==> config.mk <==
export PLATFORM = ihp-sg13g2
export DESIGN_NAME = input_conditioner
export DESIGN_NICKNAME = d
export VERILOG_FILES = /design/src/rtl/input_conditioner_pkg.sv /design/src/rtl/debounce_bit.sv /design/src/rtl/input_conditioner.sv
export SDC_FILE = /design/constraint.sdc
export NUM_CORES = 1
export LEC_CHECK = 0
export ABC_AREA = 1
export BUFFER_PORTS_ARGS = -buffer_cell sg13g2_buf_2
export CELL_PAD_IN_SITES_DETAIL_PLACEMENT = 2
export CELL_PAD_IN_SITES_GLOBAL_PLACEMENT = 2
export CORE_ASPECT_RATIO = 1.2
export CORE_MARGIN = 20
export CORE_UTILIZATION = 39
export DETAILED_ROUTE_END_ITERATION = 8
export GPL_ROUTABILITY_DRIVEN = 0
export MAX_ROUTING_LAYER = Metal4
export PLACE_DENSITY = 0.81
export REMOVE_ABC_BUFFERS = 1
export SYNTH_ARGS = -nofsm -noshare
export SYNTH_HDL_FRONTEND = slang
export SYNTH_SLANG_ARGS = --single-unit
==> constraint.sdc <==
create_clock -name clk -period 1.6 [get_ports clk]
set_input_delay 0.24 -clock clk [delete_from_list [all_inputs] [get_ports clk]]
set_output_delay 0.24 -clock clk [all_outputs]
set_load 0.1 [all_outputs]
==> src/rtl/input_conditioner_pkg.sv <==
// rtl/input_conditioner_pkg.sv - board timing constants and debounce helpers shared by the input conditioner
package input_conditioner_pkg;

  // Board-level constants: 12 MHz system clock, 10 ms debounce, 8 slide switches plus one toggle
  localparam int CLK_HZ      = 12000000;
  localparam int DEBOUNCE_MS = 10;
  localparam int SW_WIDTH    = 9;

  // Stable cycles needed before a new switch level is believed
  localparam int STABLE_CYCLES_DEFAULT = CLK_HZ / 1000 * DEBOUNCE_MS;

  // Counter width; the counter only needs to reach STABLE_CYCLES-1
  function automatic int cnt_width(input int stable_cycles);
    return (stable_cycles < 2) ? 1 : $clog2(stable_cycles);
  endfunction

endpackage

==> src/rtl/debounce_bit.sv <==
// rtl/debounce_bit.sv - one switch bit: 2-flop synchroniser, stability counter, clean level and edge pulses
module debounce_bit
  import input_conditioner_pkg::*;
#(
  parameter int STABLE_CYCLES = STABLE_CYCLES_DEFAULT
) (
  input  logic clk,
  input  logic rst_n,
  input  logic raw,
  output logic clean,
  output logic rise,
  output logic fall,
  output logic settle
);

  localparam int             CW      = cnt_width(STABLE_CYCLES);
  localparam logic [CW-1:0]  CNT_MAX = CW'(STABLE_CYCLES - 1);

  logic          s1;
  logic          s2;
  logic [CW-1:0] cnt;

  // High in the cycle whose edge will flip clean; the parent uses it to capture the snapshot on the same edge
  assign settle = (s2 != clean) && (cnt == CNT_MAX);

  // Two-flop synchroniser for the asynchronous switch level
  always_ff @(posedge clk) begin
    if (!rst_n) begin
      s1 <= 1'b0;
      s2 <= 1'b0;
    end else begin
      s1 <= raw;
      s2 <= s1;
    end
  end

  // Stability counter: any sample matching clean restarts the count, so short glitches never land
  always_ff @(posedge clk) begin
    if (!rst_n) begin
      cnt   <= '0;
      clean <= 1'b0;
      rise  <= 1'b0;
      fall  <= 1'b0;
    end else begin
      rise <= settle && s2;
      fall <= settle && !s2;
      if (s2 == clean) begin
        cnt <= '0;
      end else if (cnt != CNT_MAX) begin
        cnt <= cnt + 1'b1;
      end else begin
        clean <= s2;
        cnt   <= '0;
      end
    end
  end

endmodule

==> src/rtl/input_conditioner.sv <==
// rtl/input_conditioner.sv - debounced switch levels, edge pulses and a valid/ready snapshot of each settled change
module input_conditioner
  import input_conditioner_pkg::*;
#(
  parameter int WIDTH         = SW_WIDTH,
  parameter int STABLE_CYCLES = STABLE_CYCLES_DEFAULT
) (
  input  logic             clk,
  input  logic             rst_n,
  input  logic [WIDTH-1:0] raw,
  output logic [WIDTH-1:0] clean,
  output logic [WIDTH-1:0] rise,
  output logic [WIDTH-1:0] fall,
  output logic             changed,
  output logic [WIDTH-1:0] snap_data,
  output logic             snap_valid,
  input  logic             snap_ready,
  output logic             overrun
);

  logic [WIDTH-1:0] settle;
  logic             any_settle;
  logic [WIDTH-1:0] next_clean;
  logic             accept;

  for (genvar i = 0; i < WIDTH; i++) begin : g_bit
    debounce_bit #(
      .STABLE_CYCLES(STABLE_CYCLES)
    ) u_bit (
      .clk   (clk),
      .rst_n (rst_n),
      .raw   (raw[i]),
      .clean (clean[i]),
      .rise  (rise[i]),
      .fall  (fall[i]),
      .settle(settle[i])
    );
  end

  // Settling bits flip, so the level clean will hold after this edge is a simple XOR
  assign any_settle = |settle;
  assign next_clean = clean ^ settle;
  assign accept     = snap_valid && snap_ready;

  // Change pulse and snapshot slot; a fresh change always wins the slot, an unread slot being overwritten flags overrun
  always_ff @(posedge clk) begin
    if (!rst_n) begin
      changed    <= 1'b0;
      snap_data  <= '0;
      snap_valid <= 1'b0;
      overrun    <= 1'b0;
    end else begin
      changed <= any_settle;
      if (any_settle) begin
        snap_data  <= next_clean;
        snap_valid <= 1'b1;
        if (snap_valid && !snap_ready) begin
          overrun <= 1'b1;
        end else if (accept) begin
          overrun <= 1'b0;
        end
      end else if (accept) begin
        snap_valid <= 1'b0;
        overrun    <= 1'b0;
      end
    end
  end

endmodule

# Word-level counts from Yosys, hierarchy flattened
# Cells that the tools add are included.
[classes] bitwise_logic=20 n_addsub=9 n_mux=5 eq_ne=36 n_reduce_logical=59
[op_table] op="adder 17 x 1 -> 17 bit (second input constant)" count=9
[op_table] op="equality test 17 bit (second input constant)" count=9
[op_table] op="!= test 17 bit (second input constant)" count=9
[op_table] op="logical AND 1 bit" count=29
[op_table] op="OR reduction 3 bit" count=9
[op_table] op="inverter 1 bit" count=19
[op_table] op="AND reduction 2 bit" count=9
[op_table] op="zero test 1 bit" count=10
[op_table] op="equality test 1 bit" count=9
[op_table] op="!= test 1 bit" count=9
[op_table] op="OR reduction 9 bit" count=1
[op_table] op="XOR 9 bit" count=1
[op_table] op="2-to-1 mux 1 bit" count=5
[op_table] op="nonzero test 2 bit" count=1
[totals] in_bits=12 word_cells=187 output_inout_bits=39 register_bits=210

# Logic depth before layout (Yosys ltp)
# Gate-level depths: netlist of run 1.
[depth] ltp_word=4 ltp_mapped=15 mapped_depth_nobuf=14

# Modules after synthesis
# From an unflattened synthesis of run 1, not the netlist that was laid out.
[unflattened] hier_cells=1094 hier_area_um2=17619.6
[by_module_without_submodules] mod="debounce_bit at g_bit[0].u_bit ..." area_each_um2=1812.6 instances=8 seq_area_each_um2=1077.8 cells_per_inst=113
[by_module_without_submodules] mod="debounce_bit at g_bit[8].u_bit" area_each_um2=1816.2 instances=1 seq_area_each_um2=1077.8 cells_per_inst=113
[by_module_without_submodules] mod="input_conditioner" area_each_um2=1302.7 instances=1 seq_area_each_um2=587.9 cells_per_inst=77

# Worst setup path before layout of run 1
# No wires, ideal clock.
[synth_path] kind="flip-flop to flip-flop" from="register g_bit[1].u_bit.cnt[0]" to="register g_bit[1].u_bit.cnt[15]" t_required_ns=1.482 t_arrival_ns=1.190 path_stages_with_launch=15 slack_ns=0.292 setup_time_ns=0.118 synth_period_minus_slack_ns=1.308 n_path_buf=0 cell_sequence="dfrbpq_1 > nand2_2 > nor2b_2 > nand2_2 > nor2b_2 > nand2_2 > nor2b_2 > nand2_2 > nor3_2 > nand2_2 > nor3_2 > nand2_2 > nor2_2 > nor2_1 > nor2_2"
[synth_via] elab_chain_cells=3 elab_cells_between_ends=4 classes_between="add/sub: 1; eq/ne: 1; bitwise: 1; reduce/logical: 1"
[synth_rtl] element="start, declared" line_no="debounce_bit.sv:21" rtl="logic [CW-1:0] cnt;"
[synth_rtl] element="start signal, assigned" line_no="debounce_bit.sv:50" rtl="cnt <= cnt + 1'b1;"
[synth_rtl] element="branches (longest 3 deep; another with adder 17 x 1 -> 17 bit)"
# Parallel ways; which one is timed is not known.
# A chain may end at the register's enable or synchronous reset.

# Final worst setup path of run 1
[layout_path] from="register g_bit[5].u_bit.cnt[0]" to="register g_bit[5].u_bit.cnt[16]"
[layout_via] elab_chain_cells=3 elab_cells_between_ends=4 classes_between="add/sub: 1; eq/ne: 1; bitwise: 1; reduce/logical: 1"
[layout_rtl] element="start, declared" line_no="debounce_bit.sv:21"
[layout_rtl] element="start signal, assigned" line_no="debounce_bit.sv:50"
[layout_rtl] element="branches (longest 3 deep; another with adder 17 x 1 -> 17 bit)"
# Parallel ways; which one is timed is not known.

==> impl_table.tex, run 1 <==
\begin{tabular}{lr}
\hline
Metric & Value \\
\hline
\multicolumn{2}{l}{\textbf{Critical path}} \\
\quad RR Startpoint & g\_bit[5].u\_bit.cnt[0] \\
\quad Flop-to-flop setup slack & roughly 47 ps \\
\quad Cell breakdown of the critical path & nand2\_2, nor2b\_2, nand2\_2, nor2b\_2, nand2\_2, nor2\_2, nand2\_2, nor3\_2, nand2\_2, nor4\_2, a21oi\_1, nor2\_1 \\
\quad Termination of the worst setup path & g\_bit[5].u\_bit.cnt[16] \\
\quad Category of the most critical setup path & flip-flop to flip-flop \\
\quad Data required time of the worst path & roughly 1800 ps \\
\quad Most frequent cell on the critical path & sg13g2\_nand2\_2 \\
\quad CP peak stage delay & about 240 ps \\
\quad Worst reg2reg path depth & 12 \\
\quad Critical-path cell with the highest stage delay & sg13g2\_nor4\_2 \\
\quad Worst-path fanout max & 5 \\
\quad Reg-to-reg endpoint & g\_bit[5].u\_bit.cnt[16] \\
\quad Crit path DAT & 1730 ps \\
\quad Launch point of the critical path & g\_bit[5].u\_bit.cnt[0] \\
\quad Startpoint Class & flip-flop \\
\quad Capturing element type of the critical path & flip-flop \\
\multicolumn{2}{l}{\textbf{Cells and area}} \\
\quad Number of diodes & 0 \\
\quad Area growth, synth to finish & 23.33\% \\
\quad Layout filler cell count & 2941 \\
\quad Count of non-filler cells in the finished layout & $\sim$1600 \\
\quad Nets & about 1600 \\
\quad Fraction of layout instances using a drive strength above 1 & 0.1446 \\
\multicolumn{2}{l}{\textbf{GRT}} \\
\quad Overflow after GRT & 0 \\
\quad Vias in the first global route & 8507 \\
\quad Pin count of the biggest net entering global routing & 9 \\
\quad Wire length of the first global-routing pass & $\sim$54 mm \\
\quad Antenna violations before repair & 0 \\
\quad Total routing resource utilization after global routing & 0.09352 \\
\multicolumn{2}{l}{\textbf{Logic synthesis}} \\
\quad Dominant cell type by area after synthesis & sg13g2\_dfrbpq\_1 \\
\quad Cell types occupying the most area after synthesis & sg13g2\_dfrbpq\_1, sg13g2\_nor2\_1, sg13g2\_nor3\_1 \\
\quad Netlist cell types & 26 \\
\quad Post-synthesis register bit count & 210 \\
\quad Part of the Yosys area used for sequential elements & 0.5644 \\
\quad Yosys warning count & 1 \\
\quad Cell area after technology mapping & $\sim$18000 um2 \\
\quad Cell with the most instances after synthesis & sg13g2\_nor2\_1 \\
\quad Most used DFF post-synth & sg13g2\_dfrbpq\_1 \\
\quad Synthesized area divided by synthesized cell count & 15.63 um2 \\
\quad Proportion of netlist area held by the largest area contributor & 0.5644 \\
\quad Most numerous cell types in the synthesized netlist & sg13g2\_nor2\_1, sg13g2\_dfrbpq\_1, sg13g2\_inv\_1 \\
\quad Number of standard cells after synthesis & 1166 \\
\multicolumn{2}{l}{\textbf{Route}} \\
\quad Via count & between 8000 and 9000 \\
\quad Post-detailed-route via-to-cell ratio & between 5 and 6 \\
\quad Remaining design rule violation count & 0 \\
\quad Wire per inst & roughly 23 um \\
\quad Detailed-route wire length & $\sim$35 mm \\
\quad Number of nets with antenna violations after routing & 0 \\
\quad Drt first-iter violations & $\sim$360 \\
\quad First-pass DRT Iterations & 4 \\
\multicolumn{2}{l}{\textbf{Clock network}} \\
\quad Clock tree from TritonCTS & built \\
\quad Number of buffers created by CTS & 32 \\
\quad Buffer levels on the longest clock path & 3 \\
\quad H-tree depth & 2 \\
\quad Clock latency of the later-clocked register in the worst-skew pair & 300 ps \\
\quad Root Buffer & sg13g2\_buf\_8 \\
\quad Clock Sink Count & 210 \\
\quad Clock slew seen by the registers of the worst setup and hold paths & 30 ps \\
\multicolumn{2}{l}{\textbf{STA}} \\
\quad Maximum clock rate & around 640 MHz \\
\quad Slew of the pin with the lowest slew margin & a little over 300 ps \\
\quad Number of max-fanout violations in the final report & 0 \\
\quad Number of hold violations in the final report & 0 \\
\quad Setup violation total in the final timing report & 0 \\
\quad Tcrit/Tclk final & 0.9703 \\
\quad Worst slew margin relative to its limit & 0.8781 \\
\quad Clock tree skew after final layout & 5.354 ps \\
\quad Number of pins exceeding their max-slew limit in the final report & 0 \\
\quad Accumulated negative setup slack & 0 ps \\
\quad Clock period minus worst slack & between 1500 and 2000 ps \\
\quad RSZ-0062 raised after global routing & true \\
\multicolumn{2}{l}{\textbf{Hold path}} \\
\quad Startpoint of the worst hold path & raw[4] \\
\quad Hold crit path type & input port to flip-flop \\
\multicolumn{2}{l}{\textbf{Power and ir drop}} \\
\quad Max VDD drop & around 14 mV \\
\quad Leakage Power & 1488 nW \\
\quad Pwr Density & about 520 nW/um2 \\
\multicolumn{2}{l}{\textbf{Place}} \\
\quad Number of I/O port buffers & 50 \\
\quad DP Wirelength & around 26 mm \\
\quad Instance count after placement with tap cells included & 1417 \\
\multicolumn{2}{l}{\textbf{Status}} \\
\quad Run status & finished, final reports clean \\
\multicolumn{2}{l}{\textbf{Floorplanning}} \\
\quad Core Area & between 40000 and 50000 um2 \\
\quad Initial Utilization & 0.4017 \\
\quad Die H & about 280 um \\
\quad Die Wd & between 200 and 250 um \\
\quad I/O pin cnt & 51 \\
\quad Die outline area & between 60000 and 70000 um2 \\
\quad Well Taps & 0 \\
\quad Number of placement rows & a little over 60 \\
\multicolumn{2}{l}{\textbf{Run}} \\
\quad Number of max-cap violations & 0 \\
\hline
\end{tabular}
state kept, by name (all words and copies together), names as in the netlist:
name,count
changed,1
g_bit.u_bit.clean,9
g_bit.u_bit.cnt,153
g_bit.u_bit.fall,9
g_bit.u_bit.rise,9
g_bit.u_bit.s1,9
g_bit.u_bit.s2,9
overrun,1
snap_data,9
snap_valid,1
per-layer routing:
layer / global-route usage / wire, um / vias up
Metal1: - / - / 4479
Metal2: 0.1875 / 22210 / 3512
Metal3: 0.09316 / 12890 / 30
Metal4: 0 / 165 / 0
Metal5: - / 0 / -
placed cells by master, fill, tap and decap left out:
| cell | n |
|---|---|
| sg13g2_dfrbpq_2 | 9 |
| sg13g2_nand2_2 | 46 |
| sg13g2_a21oi_1 | 34 |
| sg13g2_inv_1 | 164 |
| sg13g2_nor2_2 | 14 |
| sg13g2_nand3_1 | 32 |
| sg13g2_nand3b_1 | 5 |
| sg13g2_nor4_2 | 9 |
| sg13g2_nor2b_2 | 22 |
| sg13g2_a22oi_1 | 4 |
| sg13g2_o21ai_1 | 18 |
| sg13g2_nor4_1 | 16 |
| sg13g2_buf_16 | 29 |
| sg13g2_tiehi | 210 |
| sg13g2_buf_4 | 1 |
| sg13g2_nor2b_1 | 24 |
| sg13g2_buf_2 | 62 |
| sg13g2_nand4_1 | 25 |
| sg13g2_buf_8 | 8 |
| sg13g2_and3_1 | 1 |
| sg13g2_nor3_2 | 25 |
| sg13g2_nor2_1 | 226 |
| sg13g2_nand2b_1 | 7 |
| sg13g2_dfrbpq_1 | 201 |
| sg13g2_and2_1 | 4 |
| sg13g2_nand2_1 | 100 |
| sg13g2_buf_1 | 126 |
| sg13g2_nor3_1 | 134 |
kinds of logic (layout without fill, tap and decap cells):
kind of cell | count (synthesis) | in the layout | synth area share
buffers and inverters | 209 | 390 | 0.06868
flip-flops | 210 | 210 | 0.5644
AND/OR/NAND/NOR | 690 | 690 | 0.3382
other | 1 | 210 | 0.0003982
AO/OA/AOI/OAI | 56 | 56 | 0.02826
worst max-delay path, delay by kind of cell (launching register included):
family | cells | cell delay (ps)
AOI/OAI and AO/OA | 1 | 120
DFF | 1 | 190
and+or+nand+nor | 11 | 1090
how the worst min path moves through the flow:
stage                                    to  slack [ps]  cells past startpoint
after floorplan           g_bit[0].u_bit.s2         240                      2
after CTS                 g_bit[4].u_bit.s1          60                      3
after detailed placement  g_bit[1].u_bit.s2         250                      2
after global placement    g_bit[5].u_bit.s2         250                      2
after global routing      g_bit[4].u_bit.s1          50                      3
final                     g_bit[4].u_bit.s1          90                      3
where the power goes:
part           switching (mW)  internal [mW]  total, mW
clock                    1.53           2.85       4.38
sequential            0.00918           7.14       7.15
combinational           0.120         0.0333      0.154
timing repair:
action                     4_1_cts  5_1_grt
resized for setup                3       25
cloned                           0        0
pin swaps                        2       46
setup endpoints to repair       15       63
setup buffers                    3      102
hold buffers                     0        0
hold endpoints to repair         0        0
layout make-up:
cell class / count / area, um2 / area share
Timing Repair Buffer: 192 / 1562 / 0.06949
Multi-Input combinational cell: 746 / 6764 / 0.3009
Sequential cell: 210 / 10300 / 0.4584
Clock buffer: 34 / 1433 / 0.06376
Tie cell: 210 / 1524 / 0.06780
Inverter: 164 / 892.7 / 0.03971
per-stage QoR:
step | hold WS (ps) | utilization | area (um2) | total power, mW | worst slack [ps]
after floorplan | 238.8 | - | 19390 | 7.297 | -18.23
after global placement | 248.0 | 0.4441 | 20150 | 7.349 | 89.80
after detailed placement | 251.4 | 0.4441 | 20150 | 7.352 | -74.42
after CTS | 56.63 | 0.4766 | 21630 | 11.75 | 6.088
after global routing | 52.94 | 0.4954 | 22480 | 11.98 | -95.25
final | 85.52 | 0.4954 | 22480 | 11.68 | 47.49
(Power assumes the default switching activity.)
==> run 2: changes to the inputs <==
- GPL_ROUTABILITY_DRIVEN: 0 -> not set
- SETUP_SLACK_MARGIN: not set -> 0.15
==> run 2 against run 1 <==
- sequential power barely moved
- cell area rose by 8.6%
- setup slack got worse by 89 ps
- total power rose by 0.83%
- maximum frequency fell by 5.4%
- highest routed layer unchanged
- clock skew rose by 5.8 ps
- combinational power rose by 14%
- critical path type unchanged
- the run now ends with setup timing unresolved
==> impl_table.tex, run 2 (synthesis results as in run 1) <==
\begin{tabular}{lr}
\hline
Metric & Value \\
\hline
\multicolumn{2}{l}{\textbf{Clock network}} \\
\quad Buffer levels on the longest clock path & 3 \\
\quad Post-CTS Hold Fix Bufs & 0 \\
\quad Clock Sink Count & 210 \\
\quad Clock latency of the later-clocked register in the worst-skew pair & approximately 310 ps \\
\quad H-tree depth & 2 \\
\quad Root Buffer & sg13g2\_buf\_8 \\
\quad Clock slew seen by the registers of the worst setup and hold paths & around 30 ps \\
\quad Number of buffers created by CTS & 32 \\
\quad Clock tree from TritonCTS & built \\
\multicolumn{2}{l}{\textbf{Critical path}} \\
\quad Launch point of the critical path & g\_bit[3].u\_bit.cnt[0] \\
\quad Cell breakdown of the critical path & nand2\_2, nor2b\_2, nand2\_2, nor2b\_2, nand2\_2, nor2\_2, buf\_2, nand2\_2, buf\_1, buf\_1, buf\_1, buf\_1, buf\_1, buf\_2, nor2\_2, nor2\_2, nor3\_2 \\
\quad CP peak stage delay & about 200 ps \\
\quad RR Startpoint & g\_bit[3].u\_bit.cnt[0] \\
\quad Family with the most delay on the worst path & simple AND/OR/NAND/NOR gates \\
\quad Data required time of the worst path & between 1500 and 2000 ps \\
\quad Most frequent cell on the critical path & sg13g2\_buf\_1 \\
\quad Flop-to-flop setup slack & -40 ps \\
\quad Category of the most critical setup path & flip-flop to flip-flop \\
\quad Crit path DAT & 1820 ps \\
\quad Startpoint Class & flip-flop \\
\quad Capturing element type of the critical path & flip-flop \\
\quad Worst-path fanout max & 3 \\
\quad Buf+Inv Stages, Crit Path & 7 \\
\quad Critical-path cell with the highest stage delay & sg13g2\_dfrbpq\_2 \\
\multicolumn{2}{l}{\textbf{Power and ir drop}} \\
\quad Sequential fraction of design power & 0.607 \\
\quad Pwr Density & 482.2 nW/um2 \\
\quad Switching share of power & 0.1487 \\
\quad Leakage Power & roughly 1400 nW \\
\quad Design internal power & 10.02 mW \\
\quad Clock share of power & 0.378 \\
\quad Max VDD drop & around 10 mV \\
\quad Logic gate share of total power & 0.015 \\
\quad Switching component of the power & approximately 1.8 mW \\
\multicolumn{2}{l}{\textbf{STA}} \\
\quad Clock period minus worst slack & 1641 ps \\
\quad Setup ws final & -41.41 ps \\
\quad Setup violation total in the final timing report & 4 \\
\quad Clock tree skew after final layout & around 11 ps \\
\quad Number of hold violations in the final report & 0 \\
\quad Maximum clock rate & around 600 MHz \\
\quad Slew of the pin with the lowest slew margin & slightly below 300 ps \\
\quad Tcrit/Tclk final & 1.026 \\
\quad Worst slew margin relative to its limit & 0.8824 \\
\quad RSZ-0062 raised after global routing & true \\
\quad Number of pins exceeding their max-slew limit in the final report & 0 \\
\quad Number of max-fanout violations in the final report & 0 \\
\multicolumn{2}{l}{\textbf{Route}} \\
\quad Drt first-iter violations & between 400 and 500 \\
\quad First-pass DRT Iterations & 5 \\
\quad Remaining design rule violation count & 0 \\
\quad WL Metal2 & approximately 29 mm \\
\quad Detailed-route wire length & $\sim$45 mm \\
\quad Wire length on Metal4 & 1.269 mm \\
\quad Post-detailed-route via-to-cell ratio & around 5.4 \\
\quad Wire per inst & around 27 um \\
\quad Metal3 routed WL & $\sim$15 mm \\
\quad Number of nets with antenna violations after routing & 0 \\
\quad Via count & about 9100 \\
\multicolumn{2}{l}{\textbf{Cells and area}} \\
\quad Nets & around 1700 \\
\quad Area growth, synth to finish & 33.99\% \\
\quad Cell area after layout & around 24000 um2 \\
\quad Most frequent cells in the layout & sg13g2\_tiehi, sg13g2\_buf\_1, sg13g2\_nor2\_1 \\
\quad Flip-flop count of the largest register, all copies and words added & between 150 and 200 \\
\quad Count of non-filler cells in the finished layout & 1686 \\
\quad Leading cell type in the layout, fill and taps excluded & sg13g2\_tiehi \\
\quad Layout filler cell count & approximately 2800 \\
\quad Fraction of layout instances using a drive strength above 1 & 0.2349 \\
\quad Register ranked first by flip-flop count & g\_bit.u\_bit.cnt \\
\quad Number of diodes & 0 \\
\multicolumn{2}{l}{\textbf{Floorplanning}} \\
\quad Core Area & between 40000 and 50000 um2 \\
\quad Number of placement rows & 61 \\
\quad Well Taps & 0 \\
\quad Die outline area & around 66000 um2 \\
\quad Initial Utilization & 0.4017 \\
\quad Die H & around 280 um \\
\quad Die Wd & about 240 um \\
\quad I/O pin cnt & 51 \\
\multicolumn{2}{l}{\textbf{Place}} \\
\quad DP Wirelength & roughly 26 mm \\
\quad Number of I/O port buffers & 50 \\
\quad Weighted congestion reported at the end of routability-driven placement & 0.5851 \\
\quad Post-DP Area & approximately 20000 um2 \\
\quad Instance count after placement with tap cells included & 1417 \\
\multicolumn{2}{l}{\textbf{GRT}} \\
\quad Total routing resource utilization after global routing & 0.1041 \\
\quad Pin count of the biggest net entering global routing & 9 \\
\quad Vias in the first global route & 9115 \\
\quad Overflow after GRT & 0 \\
\quad Wire length of the first global-routing pass & 60.11 mm \\
\quad Antenna violations before repair & 0 \\
\multicolumn{2}{l}{\textbf{Hold path}} \\
\quad Startpoint of the worst hold path & raw[4] \\
\quad Hold crit path type & input port to flip-flop \\
\multicolumn{2}{l}{\textbf{Run}} \\
\quad Number of max-cap violations & 0 \\
\multicolumn{2}{l}{\textbf{Status}} \\
\quad Violations in the final reports & setup timing \\
\quad Run status & complete, but fails checks \\
\hline
\end{tabular}
==> run 2: metrics by stage <==
stage	power, mW	setup TNS (ps)	setup WS, ps	util	hold WS, ps
4_1_cts	11.75	0	144.0	0.4974	56.63
5_1_grt	12.05	-2159	-130.1	0.5382	48.35
3_3_place_gp	7.349	0	89.80	0.4441	248.0
3_5_place_dp	7.352	-544.5	-74.42	0.4441	251.4
2_1_floorplan	7.297	-56.86	-18.23	-	238.8
6_report	11.78	-87.80	-41.41	0.5382	80.31
==> run 2: metal layers <==
layer   GRT usage  share of wire
Metal2     0.2142           0.64
Metal3    0.09933           0.33
Metal4          0          0.028
Metal5          -              0
==> run 2: final timing paths <==
path | cells past startpoint | to
setup / recovery | 17 | g_bit[3].u_bit.cnt[9]
hold / removal | 3 | g_bit[4].u_bit.s1
setup reg to reg | 17 | g_bit[3].u_bit.cnt[9]
hold reg to reg | 2 | g_bit[1].u_bit.s2
==> run 2: final cells by class <==
type	instances	area (um2)	area share
clock buffers	34	1433	0.05869
inverters	164	910.8	0.03729
multi-input cells	746	7330	0.3001
flip-flops and latches	210	10320	0.4226
tie cells	210	1524	0.06240
repair buffers	322	2903	0.1189
==> run 2: power by group through the flow <==
stage | registers, mW | clock network, mW | logic [mW]
after floorplan | 7.21 | 0 | 0.0918
after global placement | 7.21 | 0 | 0.142
after detailed placement | 7.21 | 0 | 0.144
after CTS | 7.15 | 4.46 | 0.145
after global routing | 7.15 | 4.70 | 0.201
final | 7.15 | 4.45 | 0.176
==> run 2: repair_timing <==
action	4_1_cts	5_1_grt
endpoints found under the setup margin	59	126
setup buffers	117	118
resized for setup	27	186
pin swaps	44	104
==> run 2: tightest hold or removal path: cells and delay by family <==
family / cells / cell delay, ps
buffers and inverters: 2 / 80
and+or+nand+nor: 1 / 30
==> run 3: changes to the inputs <==
- SYNTH_HIERARCHICAL: not set -> 1
==> run 3 against run 2 <==
- the run now ends clean
- largest power group unchanged
- critical path depth increased by 1
- maximum frequency increased by 4.4%
- setup slack improved by 70 ps
- area after synthesis decreased by 3.3%
- clock power decreased by 0.9%
- core utilization decreased by 0.30 points
- clock skew decreased by 1.5 ps
- die area decreased by 2.8%
- synthesized cell count decreased by 6.2%
==> impl_table.tex, run 3 <==
\begin{tabular}{lr}
\hline
Metric & Value \\
\hline
\multicolumn{2}{l}{\textbf{Status}} \\
\quad Run status & finished, final reports clean \\
\multicolumn{2}{l}{\textbf{STA}} \\
\quad Clock tree skew after final layout & about 9.6 ps \\
\quad Number of hold violations in the final report & 0 \\
\quad RSZ-0062 raised after global routing & true \\
\quad Slew of the pin with the lowest slew margin & around 230 ps \\
\quad Accumulated negative setup slack & 0 ps \\
\quad Setup ws final & approximately 28 ps \\
\quad Worst slew margin relative to its limit & 0.9100 \\
\quad Tcrit/Tclk final & 0.9824 \\
\quad Maximum clock rate & 636.2 MHz \\
\quad Number of max-fanout violations in the final report & 0 \\
\quad Number of pins exceeding their max-slew limit in the final report & 0 \\
\quad Hold Worst Slack & 87.68 ps \\
\quad Setup violation total in the final timing report & 0 \\
\quad Clock period minus worst slack & between 1500 and 2000 ps \\
\multicolumn{2}{l}{\textbf{Critical path}} \\
\quad Worst-path fanout max & 2 \\
\quad Crit path DAT & between 1500 and 2000 ps \\
\quad Reg-to-reg endpoint & g\_bit[7].u\_bit/cnt[1] \\
\quad Cell breakdown of the critical path & buf\_1, buf\_1, buf\_1, buf\_1, buf\_1, buf\_1, buf\_1, buf\_1, buf\_1, buf\_1, buf\_1, buf\_1, buf\_1, buf\_1, buf\_1, buf\_2, nor2\_2, nor3\_2 \\
\quad Launch point of the critical path & g\_bit[7].u\_bit/cnt[1] \\
\quad Critical-path cell with the highest stage delay & sg13g2\_dfrbpq\_2 \\
\quad RR Startpoint & g\_bit[7].u\_bit/cnt[1] \\
\quad Termination of the worst setup path & g\_bit[7].u\_bit/cnt[1] \\
\quad Worst reg2reg path depth & 18 \\
\quad Data required time of the worst path & approximately 1800 ps \\
\quad CP peak stage delay & $\sim$190 ps \\
\quad Capturing element type of the critical path & flip-flop \\
\quad Startpoint Class & flip-flop \\
\quad Flop-to-flop setup slack & 30 ps \\
\quad Most frequent cell on the critical path & sg13g2\_buf\_1 \\
\quad Category of the most critical setup path & flip-flop to flip-flop \\
\multicolumn{2}{l}{\textbf{Clock network}} \\
\quad Clock latency of the later-clocked register in the worst-skew pair & roughly 310 ps \\
\quad Clock tree from TritonCTS & built \\
\quad Post-CTS Hold Fix Bufs & 0 \\
\quad Clock Sink Count & 210 \\
\quad H-tree depth & 2 \\
\quad Root Buffer & sg13g2\_buf\_8 \\
\quad Buffer levels on the longest clock path & 3 \\
\quad Clock slew seen by the registers of the worst setup and hold paths & approximately 30 ps \\
\quad Number of buffers created by CTS & 32 \\
\multicolumn{2}{l}{\textbf{Logic synthesis}} \\
\quad Synthesized area divided by synthesized cell count & 16.11 um2 \\
\quad Netlist cell types & 26 \\
\quad Cell types occupying the most area after synthesis & sg13g2\_dfrbpq\_1, sg13g2\_nor2\_1, sg13g2\_nor3\_1 \\
\quad Number of standard cells after synthesis & between 1000 and 1500 \\
\quad Most numerous cell types in the synthesized netlist & sg13g2\_dfrbpq\_1, sg13g2\_nor2\_1, sg13g2\_inv\_1 \\
\quad Yosys warning count & 12 \\
\quad Xor and xnor fraction of the mapped netlist area & 0.007414 \\
\quad Post-synthesis register bit count & 210 \\
\quad Compound-gate portion of the synthesized area & 0.006899 \\
\quad Cell area after technology mapping & about 18000 um2 \\
\quad Most used DFF post-synth & sg13g2\_dfrbpq\_1 \\
\quad Largest family of logic cells by synthesized area & simple AND/OR/NAND/NOR gates \\
\quad Simple-gate share of the synthesized area & 0.3353 \\
\quad Multiplexer fraction of the synthesized cell area & 0 \\
\quad Cell with the most instances after synthesis & sg13g2\_dfrbpq\_1 \\
\quad Part of the Yosys area used for sequential elements & 0.5839 \\
\quad Proportion of netlist area held by the largest area contributor & 0.5839 \\
\quad Dominant cell type by area after synthesis & sg13g2\_dfrbpq\_1 \\
\multicolumn{2}{l}{\textbf{Route}} \\
\quad Remaining design rule violation count & 0 \\
\quad Wire per inst & approximately 23 um \\
\quad First-pass DRT Iterations & 4 \\
\quad Post-detailed-route via-to-cell ratio & roughly 5 \\
\quad Detailed-route wire length & 36.87 mm \\
\quad Number of nets with antenna violations after routing & 0 \\
\quad Via count & 8036 \\
\quad Drt first-iter violations & around 210 \\
\multicolumn{2}{l}{\textbf{Cells and area}} \\
\quad Count of non-filler cells in the finished layout & 1600 \\
\quad Fraction of the core area covered by cells at the end of the flow & 0.5352 \\
\quad Most frequent cells in the layout & sg13g2\_tiehi, sg13g2\_dfrbpq\_1, sg13g2\_buf\_1 \\
\quad Nets & $\sim$1600 \\
\quad Area growth, synth to finish & 33.26\% \\
\quad Register ranked first by flip-flop count & g\_bit.u\_bit/cnt \\
\quad Flip-flop count of the largest register, all copies and words added & between 150 and 200 \\
\quad Fraction of layout instances using a drive strength above 1 & 0.2500 \\
\quad Leading cell type in the layout, fill and taps excluded & sg13g2\_tiehi \\
\quad Number of diodes & 0 \\
\quad Cell area after layout & between 20000 and 25000 um2 \\
\multicolumn{2}{l}{\textbf{Floorplanning}} \\
\quad Core Area & 43870 um2 \\
\quad Die Wd & 234.0 um \\
\quad Well Taps & 0 \\
\quad Die H & 272.8 um \\
\quad Number of placement rows & 60 \\
\quad Initial Utilization & 0.4016 \\
\quad I/O pin cnt & 51 \\
\quad Die outline area & about 64000 um2 \\
\multicolumn{2}{l}{\textbf{GRT}} \\
\quad Wire length of the first global-routing pass & around 54 mm \\
\quad Vias in the first global route & roughly 8500 \\
\quad Overflow after GRT & 0 \\
\quad Pin count of the biggest net entering global routing & 9 \\
\quad Total routing resource utilization after global routing & 0.09485 \\
\quad Antenna violations before repair & 0 \\
\multicolumn{2}{l}{\textbf{Place}} \\
\quad Number of I/O port buffers & 50 \\
\quad Post-DP Area & around 20000 um2 \\
\quad DP Wirelength & 23.67 mm \\
\quad Weighted congestion reported at the end of routability-driven placement & about 0.59 \\
\quad Post-place setup slack & 0.07816 ps \\
\quad Instance count after placement with tap cells included & $\sim$1400 \\
\multicolumn{2}{l}{\textbf{Power and ir drop}} \\
\quad Leakage Power & approximately 1400 nW \\
\quad Overall power of the completed layout & 11.74 mW \\
\quad Max VDD drop & 8.413 mV \\
\quad Pwr Density & 499.9 nW/um2 \\
\multicolumn{2}{l}{\textbf{Run}} \\
\quad Number of max-cap violations & 0 \\
\multicolumn{2}{l}{\textbf{Hold path}} \\
\quad Hold crit path type & input port to flip-flop \\
\hline
\end{tabular}
[run 3: cell count changes in the layout (fill, tap and decap cells not counted), sizes merged, moves of 13 or more]
cell	change
buf	-38
and2	+23
nand3	-13
nand2	-17
a21oi	-31
inv	+19
nor4	-16
[run 3: repair_timing]
action | 4_1_cts | 5_1_grt
gates resized for setup | 45 | 167
setup buffers | 78 | 89
pin swaps | 46 | 68
endpoints found under the setup margin | 57 | 115
[run 3: cells by family (layout without fill, tap and decap cells)]
| kind of cell | Yosys count | in the layout |
|---|---|---|
| AO/OA/AOI/OAI | 13 | 13 |
| buffers and inverters | 195 | 501 |
| other | 10 | 210 |
| XOR/XNOR | 9 | 9 |
| flip-flops | 210 | 210 |
| AND/OR/NAND/NOR | 657 | 657 |
[run 3: worst min path at each step]
stage                       from                 to  slack, ps  cells after the start
2_1_floorplan  g_bit[0].u_bit/s1  g_bit[0].u_bit/s2        240                      2
3_3_place_gp   g_bit[5].u_bit/s1  g_bit[5].u_bit/s2        240                      2
3_5_place_dp   g_bit[8].u_bit/s1  g_bit[8].u_bit/s2        250                      2
4_1_cts                   raw[7]  g_bit[7].u_bit/s1         70                      3
5_1_grt                   raw[7]  g_bit[7].u_bit/s1         50                      3
6_report                  raw[7]  g_bit[7].u_bit/s1         90                      3
[run 3: worst max-delay path: cells and delay by family (launching register included)]
kind	cells	cell delay, ps
buffers and inverters	16	1110
AND/OR/NAND/NOR	2	140
flip-flops	1	190
[run 3: area by class of cell]
cell class | count | area [um2]
inverters | 183 | 1047
clock buffers | 34 | 1433
fillers | 2760 | 20390
tie cells | 210 | 1524
multi-input cells | 679 | 6719
flip-flops and latches | 210 | 10320
repair buffers | 284 | 2433
[run 3: metal layers]
metal   routed length [um]   GRT usage  part of all wire  vias to the layer above
Metal2               23530      0.1931              0.64                     3566
Metal1                   -           -                 -                     4406
Metal3               12800     0.09213              0.35                       64
Metal5                   0           -                 0                        -
Metal4                 538  0.00006906             0.015                        0
[run 3: power breakdown]
group          switching, mW  internal (mW)
combinational          0.134         0.0457
sequential           0.00792           7.14
clock                   1.56           2.85
total                   1.70           10.0
